$ cat src/rtl/frank_loader_pkg.sv
// Shared definitions for the FRANK6000 program loader.
//   state_t        - loader FSM states
//   BYTES_PER_WORD - host bytes per instruction word (high byte first)
//   ctrl_t         - CPU-facing control bundle decoded from the state
package frank_loader_pkg;

  typedef enum logic [2:0] {
    IDLE,
    LEN,
    HI,
    LO,
    WRITE,
    PRIME,
    RUN,
    DONE
  } state_t;

  localparam int BYTES_PER_WORD = 2;

  typedef struct packed {
    logic on;
    logic control_en;
    logic cpu_rst;
    logic busy;
  } ctrl_t;

  // CPU control levels are a pure function of the loader state, so they
  // change only on state-register edges.
  function automatic ctrl_t ctrl_for_state(input state_t s);
    ctrl_t c;
    c.on         = (s == PRIME) || (s == RUN);
    c.control_en = (s == RUN);
    c.cpu_rst    = (s != RUN);
    c.busy       = (s != IDLE) && (s != DONE);
    return c;
  endfunction

endpackage

$ cat src/rtl/program_loader_if.sv
// Host byte-stream handshake into the program loader.
//   i_byte        - host data byte
//   i_byte_valid  - i_byte is valid
//   o_byte_ready  - loader accepts a byte this cycle
// A byte moves when valid and ready are both high on a clock edge.
// master = host side, slave = loader side.
interface program_loader_if;

  logic [7:0] i_byte;
  logic       i_byte_valid;
  logic       o_byte_ready;

  modport master (
    output i_byte,
    output i_byte_valid,
    input  o_byte_ready
  );

  modport slave (
    input  i_byte,
    input  i_byte_valid,
    output o_byte_ready
  );

endinterface

$ cat src/rtl/loader_byte_assembler.sv
// Byte handshake and instruction-word assembly for the program loader.
//   clk, srst   - clock, synchronous active-high reset
//   state       - current loader state (gates ready and byte capture)
//   bus         - host byte stream (slave side)
//   byte_xfer   - a byte is transferred on this edge
//   word        - assembled instruction word (held between writes)
//   word_valid  - one-cycle pulse, high in the cycle after the low byte
module loader_byte_assembler
  import frank_loader_pkg::*;
(
  input  logic                        clk,
  input  logic                        srst,
  input  state_t                      state,
  program_loader_if.slave             bus,
  output logic                        byte_xfer,
  output logic [BYTES_PER_WORD*8-1:0] word,
  output logic                        word_valid
);

  localparam int WORD_W = BYTES_PER_WORD * 8;

  logic              ready;
  logic [WORD_W-1:0] word_reg;
  logic              word_valid_reg;

  assign ready            = (state == LEN) || (state == HI) || (state == LO);
  assign bus.o_byte_ready = ready;
  assign byte_xfer        = bus.i_byte_valid && ready;

  // High byte lands as soon as it arrives; the low byte completes the word
  // and raises word_valid for exactly the following (WRITE) cycle.
  always_ff @(posedge clk) begin
    if (srst) begin
      word_reg       <= '0;
      word_valid_reg <= 1'b0;
    end else begin
      word_valid_reg <= 1'b0;
      if (byte_xfer && (state == HI)) begin
        word_reg[WORD_W-1 -: 8] <= bus.i_byte;
      end
      if (byte_xfer && (state == LO)) begin
        word_reg[7:0]  <= bus.i_byte;
        word_valid_reg <= 1'b1;
      end
    end
  end

  assign word       = word_reg;
  assign word_valid = word_valid_reg;

endmodule

$ cat src/rtl/program_loader.sv
// FRANK6000 boot/supervisor: loads a length-prefixed byte stream into CPU
// instruction memory, primes fetch, runs the CPU until loopf or timeout and
// captures WREG and the run-cycle count.
//   i_clk, i_rst      - clock, synchronous active-high reset
//   i_start           - begin a load (only from IDLE or DONE)
//   byte_if           - host byte stream (i_byte / i_byte_valid / o_byte_ready)
//   o_instr_addr/o_instr/o_instr_we - CPU instruction load port
//   o_ON/o_control_en/o_cpu_rst     - CPU run control
//   i_loopf, i_WREG   - CPU halt-loop flag and working register
//   o_busy/o_done/o_timeout/o_result/o_cycles - run status
module program_loader
  import frank_loader_pkg::*;
#(
  parameter int ADDR_WIDTH    = 8,
  parameter int DATA_WIDTH    = 16,
  parameter int TIMEOUT_WIDTH = 16
) (
  input  logic                     i_clk,
  input  logic                     i_rst,
  input  logic                     i_start,
  program_loader_if.slave          byte_if,
  output logic [ADDR_WIDTH-1:0]    o_instr_addr,
  output logic [DATA_WIDTH-1:0]    o_instr,
  output logic                     o_instr_we,
  output logic                     o_ON,
  output logic                     o_control_en,
  output logic                     o_cpu_rst,
  input  logic                     i_loopf,
  input  logic [7:0]               i_WREG,
  output logic                     o_busy,
  output logic                     o_done,
  output logic                     o_timeout,
  output logic [7:0]               o_result,
  output logic [TIMEOUT_WIDTH-1:0] o_cycles
);

  state_t                   state_reg;
  ctrl_t                    ctrl;
  logic                     byte_xfer;
  logic                     word_valid;
  logic [DATA_WIDTH-1:0]    word;
  logic [ADDR_WIDTH-1:0]    len_reg;
  logic [ADDR_WIDTH-1:0]    wcnt_reg;
  logic [ADDR_WIDTH-1:0]    wcnt_inc;
  logic [ADDR_WIDTH-1:0]    addr_reg;
  logic                     done_reg;
  logic                     timeout_reg;
  logic [7:0]               result_reg;
  logic [TIMEOUT_WIDTH-1:0] cycles_reg;

  loader_byte_assembler u_asm (
    .clk        (i_clk),
    .srst       (i_rst),
    .state      (state_reg),
    .bus        (byte_if),
    .byte_xfer  (byte_xfer),
    .word       (word),
    .word_valid (word_valid)
  );

  // Wraps naturally, so a length byte of 0 means a full 2**ADDR_WIDTH words.
  assign wcnt_inc = wcnt_reg + 1'b1;

  always_ff @(posedge i_clk) begin
    if (i_rst) begin
      state_reg   <= IDLE;
      len_reg     <= '0;
      wcnt_reg    <= '0;
      addr_reg    <= '0;
      done_reg    <= 1'b0;
      timeout_reg <= 1'b0;
      result_reg  <= '0;
      cycles_reg  <= '0;
    end else begin
      case (state_reg)
        IDLE: begin
          if (i_start) state_reg <= LEN;
        end
        LEN: begin
          if (byte_xfer) begin
            len_reg   <= ADDR_WIDTH'(byte_if.i_byte);
            wcnt_reg  <= '0;
            state_reg <= HI;
          end
        end
        HI: begin
          if (byte_xfer) state_reg <= LO;
        end
        LO: begin
          if (byte_xfer) begin
            // Address is set alongside the low byte so it is valid with we.
            addr_reg  <= wcnt_reg;
            state_reg <= WRITE;
          end
        end
        WRITE: begin
          wcnt_reg <= wcnt_inc;
          if (wcnt_inc == len_reg) begin
            cycles_reg <= '0;
            state_reg  <= PRIME;
          end else begin
            state_reg <= HI;
          end
        end
        PRIME: begin
          state_reg <= RUN;
        end
        RUN: begin
          if (i_loopf) begin
            result_reg  <= i_WREG;
            timeout_reg <= 1'b0;
            done_reg    <= 1'b1;
            state_reg   <= DONE;
          end else if (&cycles_reg) begin
            result_reg  <= i_WREG;
            timeout_reg <= 1'b1;
            done_reg    <= 1'b1;
            state_reg   <= DONE;
          end else begin
            cycles_reg <= cycles_reg + 1'b1;
          end
        end
        DONE: begin
          if (i_start) begin
            done_reg    <= 1'b0;
            timeout_reg <= 1'b0;
            state_reg   <= LEN;
          end
        end
        default: state_reg <= IDLE;
      endcase
    end
  end

  assign ctrl = ctrl_for_state(state_reg);

  assign o_ON         = ctrl.on;
  assign o_control_en = ctrl.control_en;
  assign o_cpu_rst    = ctrl.cpu_rst;
  assign o_busy       = ctrl.busy;
  assign o_instr_we   = word_valid;
  assign o_instr      = word;
  assign o_instr_addr = addr_reg;
  assign o_done       = done_reg;
  assign o_timeout    = timeout_reg;
  assign o_result     = result_reg;
  assign o_cycles     = cycles_reg;

endmodule
$ cat src/flat_wrapper.sv
// flat-port wrapper written by rule: the top's interface ports become plain ports
module program_loader_flat import frank_loader_pkg::*;
#(
  parameter int ADDR_WIDTH    = 8,
  parameter int DATA_WIDTH    = 16,
  parameter int TIMEOUT_WIDTH = 16
)
  (i_clk, i_rst, i_start, o_instr_addr, o_instr, o_instr_we, o_ON, o_control_en, o_cpu_rst, i_loopf, i_WREG, o_busy, o_done, o_timeout, o_result, o_cycles, byte_if_i_byte, byte_if_i_byte_valid, byte_if_o_byte_ready);
  program_loader_if byte_if_i ();
  input  logic i_clk;
  input  logic i_rst;
  input  logic i_start;
  output logic [ADDR_WIDTH-1:0] o_instr_addr;
  output logic [DATA_WIDTH-1:0] o_instr;
  output logic o_instr_we;
  output logic o_ON;
  output logic o_control_en;
  output logic o_cpu_rst;
  input  logic i_loopf;
  input  logic [7:0] i_WREG;
  output logic o_busy;
  output logic o_done;
  output logic o_timeout;
  output logic [7:0] o_result;
  output logic [TIMEOUT_WIDTH-1:0] o_cycles;
  input wire logic [$bits(byte_if_i.i_byte)-1:0] byte_if_i_byte;
  input wire logic [$bits(byte_if_i.i_byte_valid)-1:0] byte_if_i_byte_valid;
  output wire logic [$bits(byte_if_i.o_byte_ready)-1:0] byte_if_o_byte_ready;
  assign byte_if_i.i_byte = byte_if_i_byte;
  assign byte_if_i.i_byte_valid = byte_if_i_byte_valid;
  assign byte_if_o_byte_ready = byte_if_i.o_byte_ready;
  program_loader #(.ADDR_WIDTH(ADDR_WIDTH), .DATA_WIDTH(DATA_WIDTH), .TIMEOUT_WIDTH(TIMEOUT_WIDTH)) u_core (.i_clk(i_clk), .i_rst(i_rst), .i_start(i_start), .byte_if(byte_if_i), .o_instr_addr(o_instr_addr), .o_instr(o_instr), .o_instr_we(o_instr_we), .o_ON(o_ON), .o_control_en(o_control_en), .o_cpu_rst(o_cpu_rst), .i_loopf(i_loopf), .i_WREG(i_WREG), .o_busy(o_busy), .o_done(o_done), .o_timeout(o_timeout), .o_result(o_result), .o_cycles(o_cycles));
endmodule
$ cat config.mk
export PLATFORM = asap7
export DESIGN_NAME = program_loader_flat
export DESIGN_NICKNAME = d
export VERILOG_FILES = /design/src/rtl/frank_loader_pkg.sv /design/src/rtl/program_loader_if.sv /design/src/rtl/loader_byte_assembler.sv /design/src/rtl/program_loader.sv /design/src/flat_wrapper.sv
export SDC_FILE = /design/constraint.sdc
export NUM_CORES = 1
export LEC_CHECK = 0
export BUFFER_PORTS_ARGS = -buffer_cell BUFx2_ASAP7_75t_R
export CAP_MARGIN = 20
export CORE_MARGIN = 2
export CORE_UTILIZATION = 57
export CORNER = BC
export DETAILED_ROUTE_END_ITERATION = 10
export PLACE_DENSITY = 0.84
export SLEW_MARGIN = 20
export SYNTH_ARGS = -nofsm -noshare
export SYNTH_HDL_FRONTEND = slang
export SYNTH_SLANG_ARGS = --single-unit
$ cat constraint.sdc
# times in ps, capacitances in fF
create_clock -name i_clk -period 610 [get_ports i_clk]
set_clock_uncertainty 5 [all_clocks]
set_input_delay 183 -clock i_clk [delete_from_list [all_inputs] [get_ports i_clk]]
set_output_delay 183 -clock i_clk [all_outputs]
set_load 1 [all_outputs]
==> results of run 1 <==
worst max-delay path, cell delays in order, from the launching register on:
cell and delay [ps]:
DFFHQNx1 64, INVx1 30, OR3x1 41, INVx1 43
BUFx2 25
cell usage in the layout, fill, tap and decap left out:
cell type  count
AND2x2         8
AND3x1         6
AND4x1         9
AND5x1         2
AO21x1        21
AO22x1         2
AO32x1         5
AOI21x1        9
AOI221x1       4
BUFx10         1
BUFx12         1
BUFx2         85
BUFx24         3
BUFx3          1
BUFx6f         1
DFFHQNx1      70
INVx1         70
INVx3          2
NAND2x1       47
NAND2x2        2
NAND3x1        1
NOR2x1        12
NOR3x1         5
OA211x2       42
OA21x2        11
OA33x2         1
OAI21x1        5
OR2x2         14
OR3x1         27
OR4x1         13
OR4x2          1
OR5x1          5
XNOR2x1        1
XNOR2x2        5
XOR2x2         7
area by class of cell:
type | instances | area share [%]
clock inverter | 2 | 0.237
inverter | 70 | 4.97
timing repair buffer | 79 | 9.70
clock buffer | 13 | 3.57
tap | 70 | 3.31
multi-input combinational | 265 | 45.1
sequential | 70 | 33.1
where the power goes:
group | internal, W | switching [W] | total (W)
clock network | 0.0000977 | 0.0000661 | 0.000164
logic | 0.0000858 | 0.0000798 | 0.000166
registers | 0.000206 | 0.0000235 | 0.000230
routing by layer:
layer | routed length [um] | vias to the layer above
M1 | - | 1596
M2 | 404 | 2061
M3 | 525 | 228
M4 | 103 | 61
M5 | 49 | 0
M6 | 0 | 0
M7 | 0 | -
path summary, 6_finish.rpt:
kind                  startpoint                   to  slack, ps  cells past startpoint
max          u_core.state_reg[0]         o_control_en        170                      4
max reg2reg   u_core.wcnt_reg[3]   u_core.o_cycles[3]        316                      6
min          u_core.o_cycles[11]  u_core.o_cycles[11]         38                      1
min reg2reg  u_core.o_cycles[11]  u_core.o_cycles[11]         38                      1
kinds of logic after synthesis:
family          count (synthesis)  synth area share, %
compound gates                100                 21.0
xor+xnor                       13                 3.90
buf+inv                       100                 10.4
flops                          70                 37.9
simple gates                  152                 26.8
stage by stage:
stage	setup WS, ps	hold slack (ps)	area (um2)	utilization, %	power, W
final	170	38.4	61.6	67.9	0.000559
after global routing	158	42.1	61.6	67.9	0.000575
after CTS	170	38.6	61.3	67.5	0.000559
after detailed placement	181	37.4	58.9	64.9	0.000401
after global placement	182	37.0	58.9	64.9	0.000399
after floorplan	265	35.2	53.8	-	0.000375
==> results list, run 1 <==
- Slew HR: 66.7%
- Leading area contributor after synthesis: DFFHQNx1
* Global route total overflow: 0
- The final hold violation count was 0.
- Synthesized netlist cell count: 435
- The path class of the tightest hold or removal check is reg -> reg.
- Initial core utilization: 59.2%
- CTS sink count: 70
- The number of global-route vias before repair was 3695.
- Run status: complete, no violations
- After synthesis, the mean cell area works out to 0.124 um2.
* Cell Rows: 35
- Area taken by flip-flops and latches: 20.4 um2
* Number of gates resized after cts: 0
- Maximum ir drop on the vdd rail: 2.74 mV
- The die is 13.7 um wide.
- Vias after detailed routing: 3946
- Clock latency at the later pin of the worst-skew pair: 48 ps
- Global-route layer with the greatest usage: M2
* Worst endpoint required time: 422 ps
- Post-synthesis sequential element count: 70
- Fraction of final layout cells sized beyond drive strength 1: 37.1%
- Post-Route Setup TNS: 0 ps
- Buffers placed on the I/O ports in this run total 76.
- Global routing used 3.17% of the available M4 tracks.
* Pin count of the biggest net entering global routing: 56
- CTS buffer count: 9
* Maximum operating frequency: 2.27 GHz
* Diode count: 0
- Global routing used 13.4% of the available M3 tracks.
* Max-slew violation total from the final report: 0
- In the synthesized netlist the async set-or-reset flop fraction comes to 0%.
- Clock transition time at the flip-flop clock pins of the worst setup and hold paths: 28 ps
* Hold Buf Count CTS: 0
* Number of unique standard cell types used by synthesis: 31
- Relative to the synthesized area, the layout overhead comes to 14.6%.
- 77 I/O pins were placed.
* Via count normalized by instance count: 6.93
- Antenna viol nets, final: 0
- In the finished design, the share of the clock period the worst path needs comes to 72.1%.
- Routed wirelength normalized by instance count: 1.90 um
- STA classifies the critical path endpoint as an output pin.
* CTS root buf: BUFx2
* Net count of the finished layout: 516
- STA classifies the critical path startpoint as a register.
- Footprint of the multi-input gates: 27.8 um2
- Ranking of synthesized cells by area: DFFHQNx1, OA211x2, NAND2x1, INVx1, OR3x1
- After detailed placement, the design holds a cell count of 552.
* Filler instances: 472
* Worst endpoint data arrival time: 252 ps
* Die area: 188 um2
- The first detailed-routing pass took 2 iterations.
* Final Wtd Congestion: 0.547
* Total leakage power: 40.1 nW
* Critical path start-end classification: reg -> out
- Maximum buffer depth of the clock tree: 2
* Final routed DRC violation total: 0
- Final count of negative-setup-slack endpoints: 0
- The synthesized netlist occupies a cell area of 53.8 um2.
* Overall global routing resource usage: 6.96%
- Max-cap violations in this run came to 0.
- For the pin with the worst max-slew slack, the measured transition is 107 ps.
- Once the clock tree was built, the setup fixing pass inserted 0 buffers.
* Synth warn: 1
- Measured along the y axis, the die boundary spans 13.7 um.
- In this run the number of H-tree levels came out at 3.
- Summed over all nets, the half-perimeter wirelength after detailed placement is 781 um.
- Wire length of the first global-routing pass: 1770 um
- Routing usage on M2: 14.7%
* Final WL: 1080 um
- Most used standard cells in the synthesized netlist: DFFHQNx1, INVx1, NAND2x1
- Dividing total power by cell area gives a power density of 9070 nW/um2.
* Core footprint: 90.8 um2
- Crit Path Max Fanout: 12
- Ys flop type: DFFHQNx1
* Yosys top cell area share: 37.9%
* Sequential fraction of the synthesis area: 37.9%
- Counting I/O delays and the setup requirement, the final critical path takes 440 ps.
- Violation count after the first detailed-routing iteration: 81
* Setup repair after global routing missed its margin: no
- CTS tree: done
- The finished layout holds 569 standard cells, fillers aside.
- Syn Nets: 456
No activity file was read; power rests on OpenSTA's default activity.
==> run 2, diff against run 1 <==
--- a/config.mk
+++ b/config.mk
@@ -8,10 +8,10 @@
 export BUFFER_PORTS_ARGS = -buffer_cell BUFx2_ASAP7_75t_R
 export CAP_MARGIN = 20
 export CORE_MARGIN = 2
-export CORE_UTILIZATION = 57
+export CORE_UTILIZATION = 51
 export CORNER = BC
 export DETAILED_ROUTE_END_ITERATION = 10
-export PLACE_DENSITY = 0.84
+export PLACE_DENSITY = 0.8
 export SLEW_MARGIN = 20
 export SYNTH_ARGS = -nofsm -noshare
 export SYNTH_HDL_FRONTEND = slang
==> constraint.sdc (replaced) <==
# times in ps, capacitances in fF
create_clock -name i_clk -period 370 [get_ports i_clk]
set_clock_uncertainty 5 [all_clocks]
set_input_delay 111 -clock i_clk [delete_from_list [all_inputs] [get_ports i_clk]]
set_output_delay 111 -clock i_clk [all_outputs]
set_load 1 [all_outputs]
==> results list, run 2 (same netlist as run 1, synthesis figures left out) <==
* Final count of negative-setup-slack endpoints: 0 (unchanged)
* HPWL after DPL: 816 um (was 781 um)
- The switching portion of total power is 32.1% (was 30.3%).
- The power density over the cells is 14400 nW/um2 (was 9070 nW/um2).
- The max capacitance violation total came to 0 (unchanged).
- Instance area after placement: 59.4 um2 (was 58.9 um2)
- H-tree depth: 3 (unchanged)
- The startpoint-to-endpoint class of the critical path was reg -> out (unchanged).
- The net switching power is 0.000284 W (was 0.000170 W).
- The arrival time at the worst endpoint came to 217 ps (was 252 ps).
* Type of origin of the critical path: register (unchanged)
* Fraction of final layout cells sized beyond drive strength 1: 37.3% (was 37.1%)
- The number of inserted diodes came to 0 (unchanged).
* Ratio of final minimum period to clock period: 90.1%
- The chip width was 14.3 um (was 13.7 um).
* Clock latency at the later pin of the worst-skew pair: 48 ps (about the same)
- Pin count of the biggest net entering global routing: 39 (was 56)
- Die area: 204 um2 (was 188 um2)
- The number of CTS-inserted buffers was 9 (unchanged).
* Port bufs: 76 (unchanged)
* Routed wirelength normalized by instance count: 1.92 um (was 1.90 um)
* CTS sink count: 70 (unchanged)
- The final critical-path setup slack was 36.6 ps (was 170 ps).
- The worst hold-check path type is reg -> reg (unchanged).
- The top-level port count was 77 (unchanged).
- The endpoint kind of the worst setup timing path is an output pin (unchanged).
- Vias in the first global route: 3758 (was 3695)
- Hold slack final: 38.6 ps (was 38.4 ps)
- The cell chosen for the clock root is BUFx2 (unchanged).
- The post-route setup TNS is 0 ps (unchanged).
- The register clock-pin slew on the reported worst setup and hold paths was 27 ps (was 28 ps).
* Number of gates resized after cts: 0 (unchanged)
- Hold Buf Count CTS: 0 (unchanged)
- The number of violations reported at the end of detailed-routing iteration 0 was 113 (was 81).
- The commonest non-fill, non-tap cell in the layout was BUFx2 (unchanged).
- The final instance area was 61.3 um2 (was 61.6 um2).
- The maximum number of buffers from clock root to sink is 2 (unchanged).
- Most frequent cells in the layout: BUFx2, INVx1, DFFHQNx1 (unchanged)
- DR pass1 iterations: 4 (was 2)
* Hold violation count in the final report: 0 (unchanged)
- The global-route wire length before repair came to 1790 um (was 1770 um).
- Share of total power in sequential cells: 42.9% (was 41.1%)
* Initial core utilization: 52.8% (was 59.2%)
- The number of vias in the routed layout was 3989 (was 3946).
- The clock tree from TritonCTS is done (unchanged).
* Maximum ir drop on the vdd rail: 4.92 mV (was 2.74 mV)
- Maximum operating frequency: 3.00 GHz
- The cell-internal power was 0.000601 W (was 0.000390 W).
- Final routed DRC violation total: 0 (unchanged)
- The detailed-route wire length was 1100 um (was 1080 um).
- Share of power burned in the clock network: 26.2% (was 29.3%)
- Worst endpoint required time: 254 ps (was 422 ps)
- The post-CTS setup repair buffer count was 0 (unchanged).
- The remaining global-route overflow was 0 (unchanged).
- Core footprint: 102 um2 (was 90.8 um2)
- Run status: complete, no violations (unchanged)
- The worst-case setup slack after placement is 82.7 ps (was 181 ps).
- The worst-margin pin slew was 101 ps (was 107 ps).
* Proportion of power drawn by combinational gates: 31.0% (was 29.6%)
- After layout, the minimum clock period comes to 333 ps.
* Setup repair after global routing missed its margin: no (unchanged)
- Synth-to-Final Area Change: 14.0% (was 14.6%)
- Max-slew violation total from the final report: 0 (unchanged)
- The overall fraction of global-route tracks in use is 6.55% (was 6.96%).
- The height of the die came to 14.3 um (was 13.7 um).
- Via count normalized by instance count: 6.94 (was 6.93)
* Antenna viol nets, final: 0 (unchanged)
- Cell Rows: 37 (was 35)
* Net count of the finished layout: 517 (was 516)
- Final Wtd Congestion: 0.571 (was 0.547)
- The total leakage power is 39.7 nW (was 40.1 nW).
* Slew HR: 68.5% (was 66.7%)
* Crit Path Max Fanout: 10 (was 12)
## run 2: area by class of cell
| class | instances | area [um2] |
|---|---|---|
| clock buffers | 14 | 1.75 |
| clock inverters | 2 | 0.204 |
| fillers | 556 | 40.6 |
| inverters | 70 | 3.06 |
| multi-input cells | 265 | 27.8 |
| flip-flops and latches | 70 | 20.4 |
| well taps | 74 | 2.16 |
| repair buffers | 80 | 5.95 |
## run 2: path summary, 6_finish.rpt
path                            start                   to  slack, ps  cells past startpoint
setup / recovery  u_core.state_reg[0]         o_control_en         37                      4
setup reg to reg   u_core.wcnt_reg[3]  u_core.o_cycles[12]         78                      6
hold / removal    u_core.o_cycles[11]  u_core.o_cycles[11]         39                      1
hold reg to reg   u_core.o_cycles[11]  u_core.o_cycles[11]         39                      1
## run 2: per-stage QoR
stage               power (W)  instances  utilization [%]
floorplan            0.000619        435                -
global placement     0.000662        559             58.2
detailed placement   0.000665        559             58.2
CTS                  0.000887        575             60.2
global route         0.000912        575             60.2
finish               0.000885        575             60.2
## run 2: layer usage
metal / up-vias / wire length [um] / GRT usage [%]
M5: 0 / 46 / 2.81
M4: 58 / 110 / 2.92
M6: 0 / 0 / 0
M1: 1599 / - / -
M2: 2095 / 419 / 13.7
M7: - / 0 / 0
M3: 237 / 525 / 12.7
## run 2: power by group through the flow
stage | Sequential, W | Clock, W | Combinational, W
2_1_floorplan | 0.000371 | 0 | 0.000248
3_3_place_gp | 0.000391 | 0 | 0.000271
3_5_place_dp | 0.000391 | 0 | 0.000273
4_1_cts | 0.000379 | 0.000233 | 0.000275
5_1_grt | 0.000382 | 0.000242 | 0.000288
6_report | 0.000379 | 0.000231 | 0.000274
## run 2: worst max-delay path, cell delays in order, from the launching register on
cell,delay (ps)
DFFHQNx1,64
INVx1,30
OR3x1,43
INVx1,15
BUFx2,16
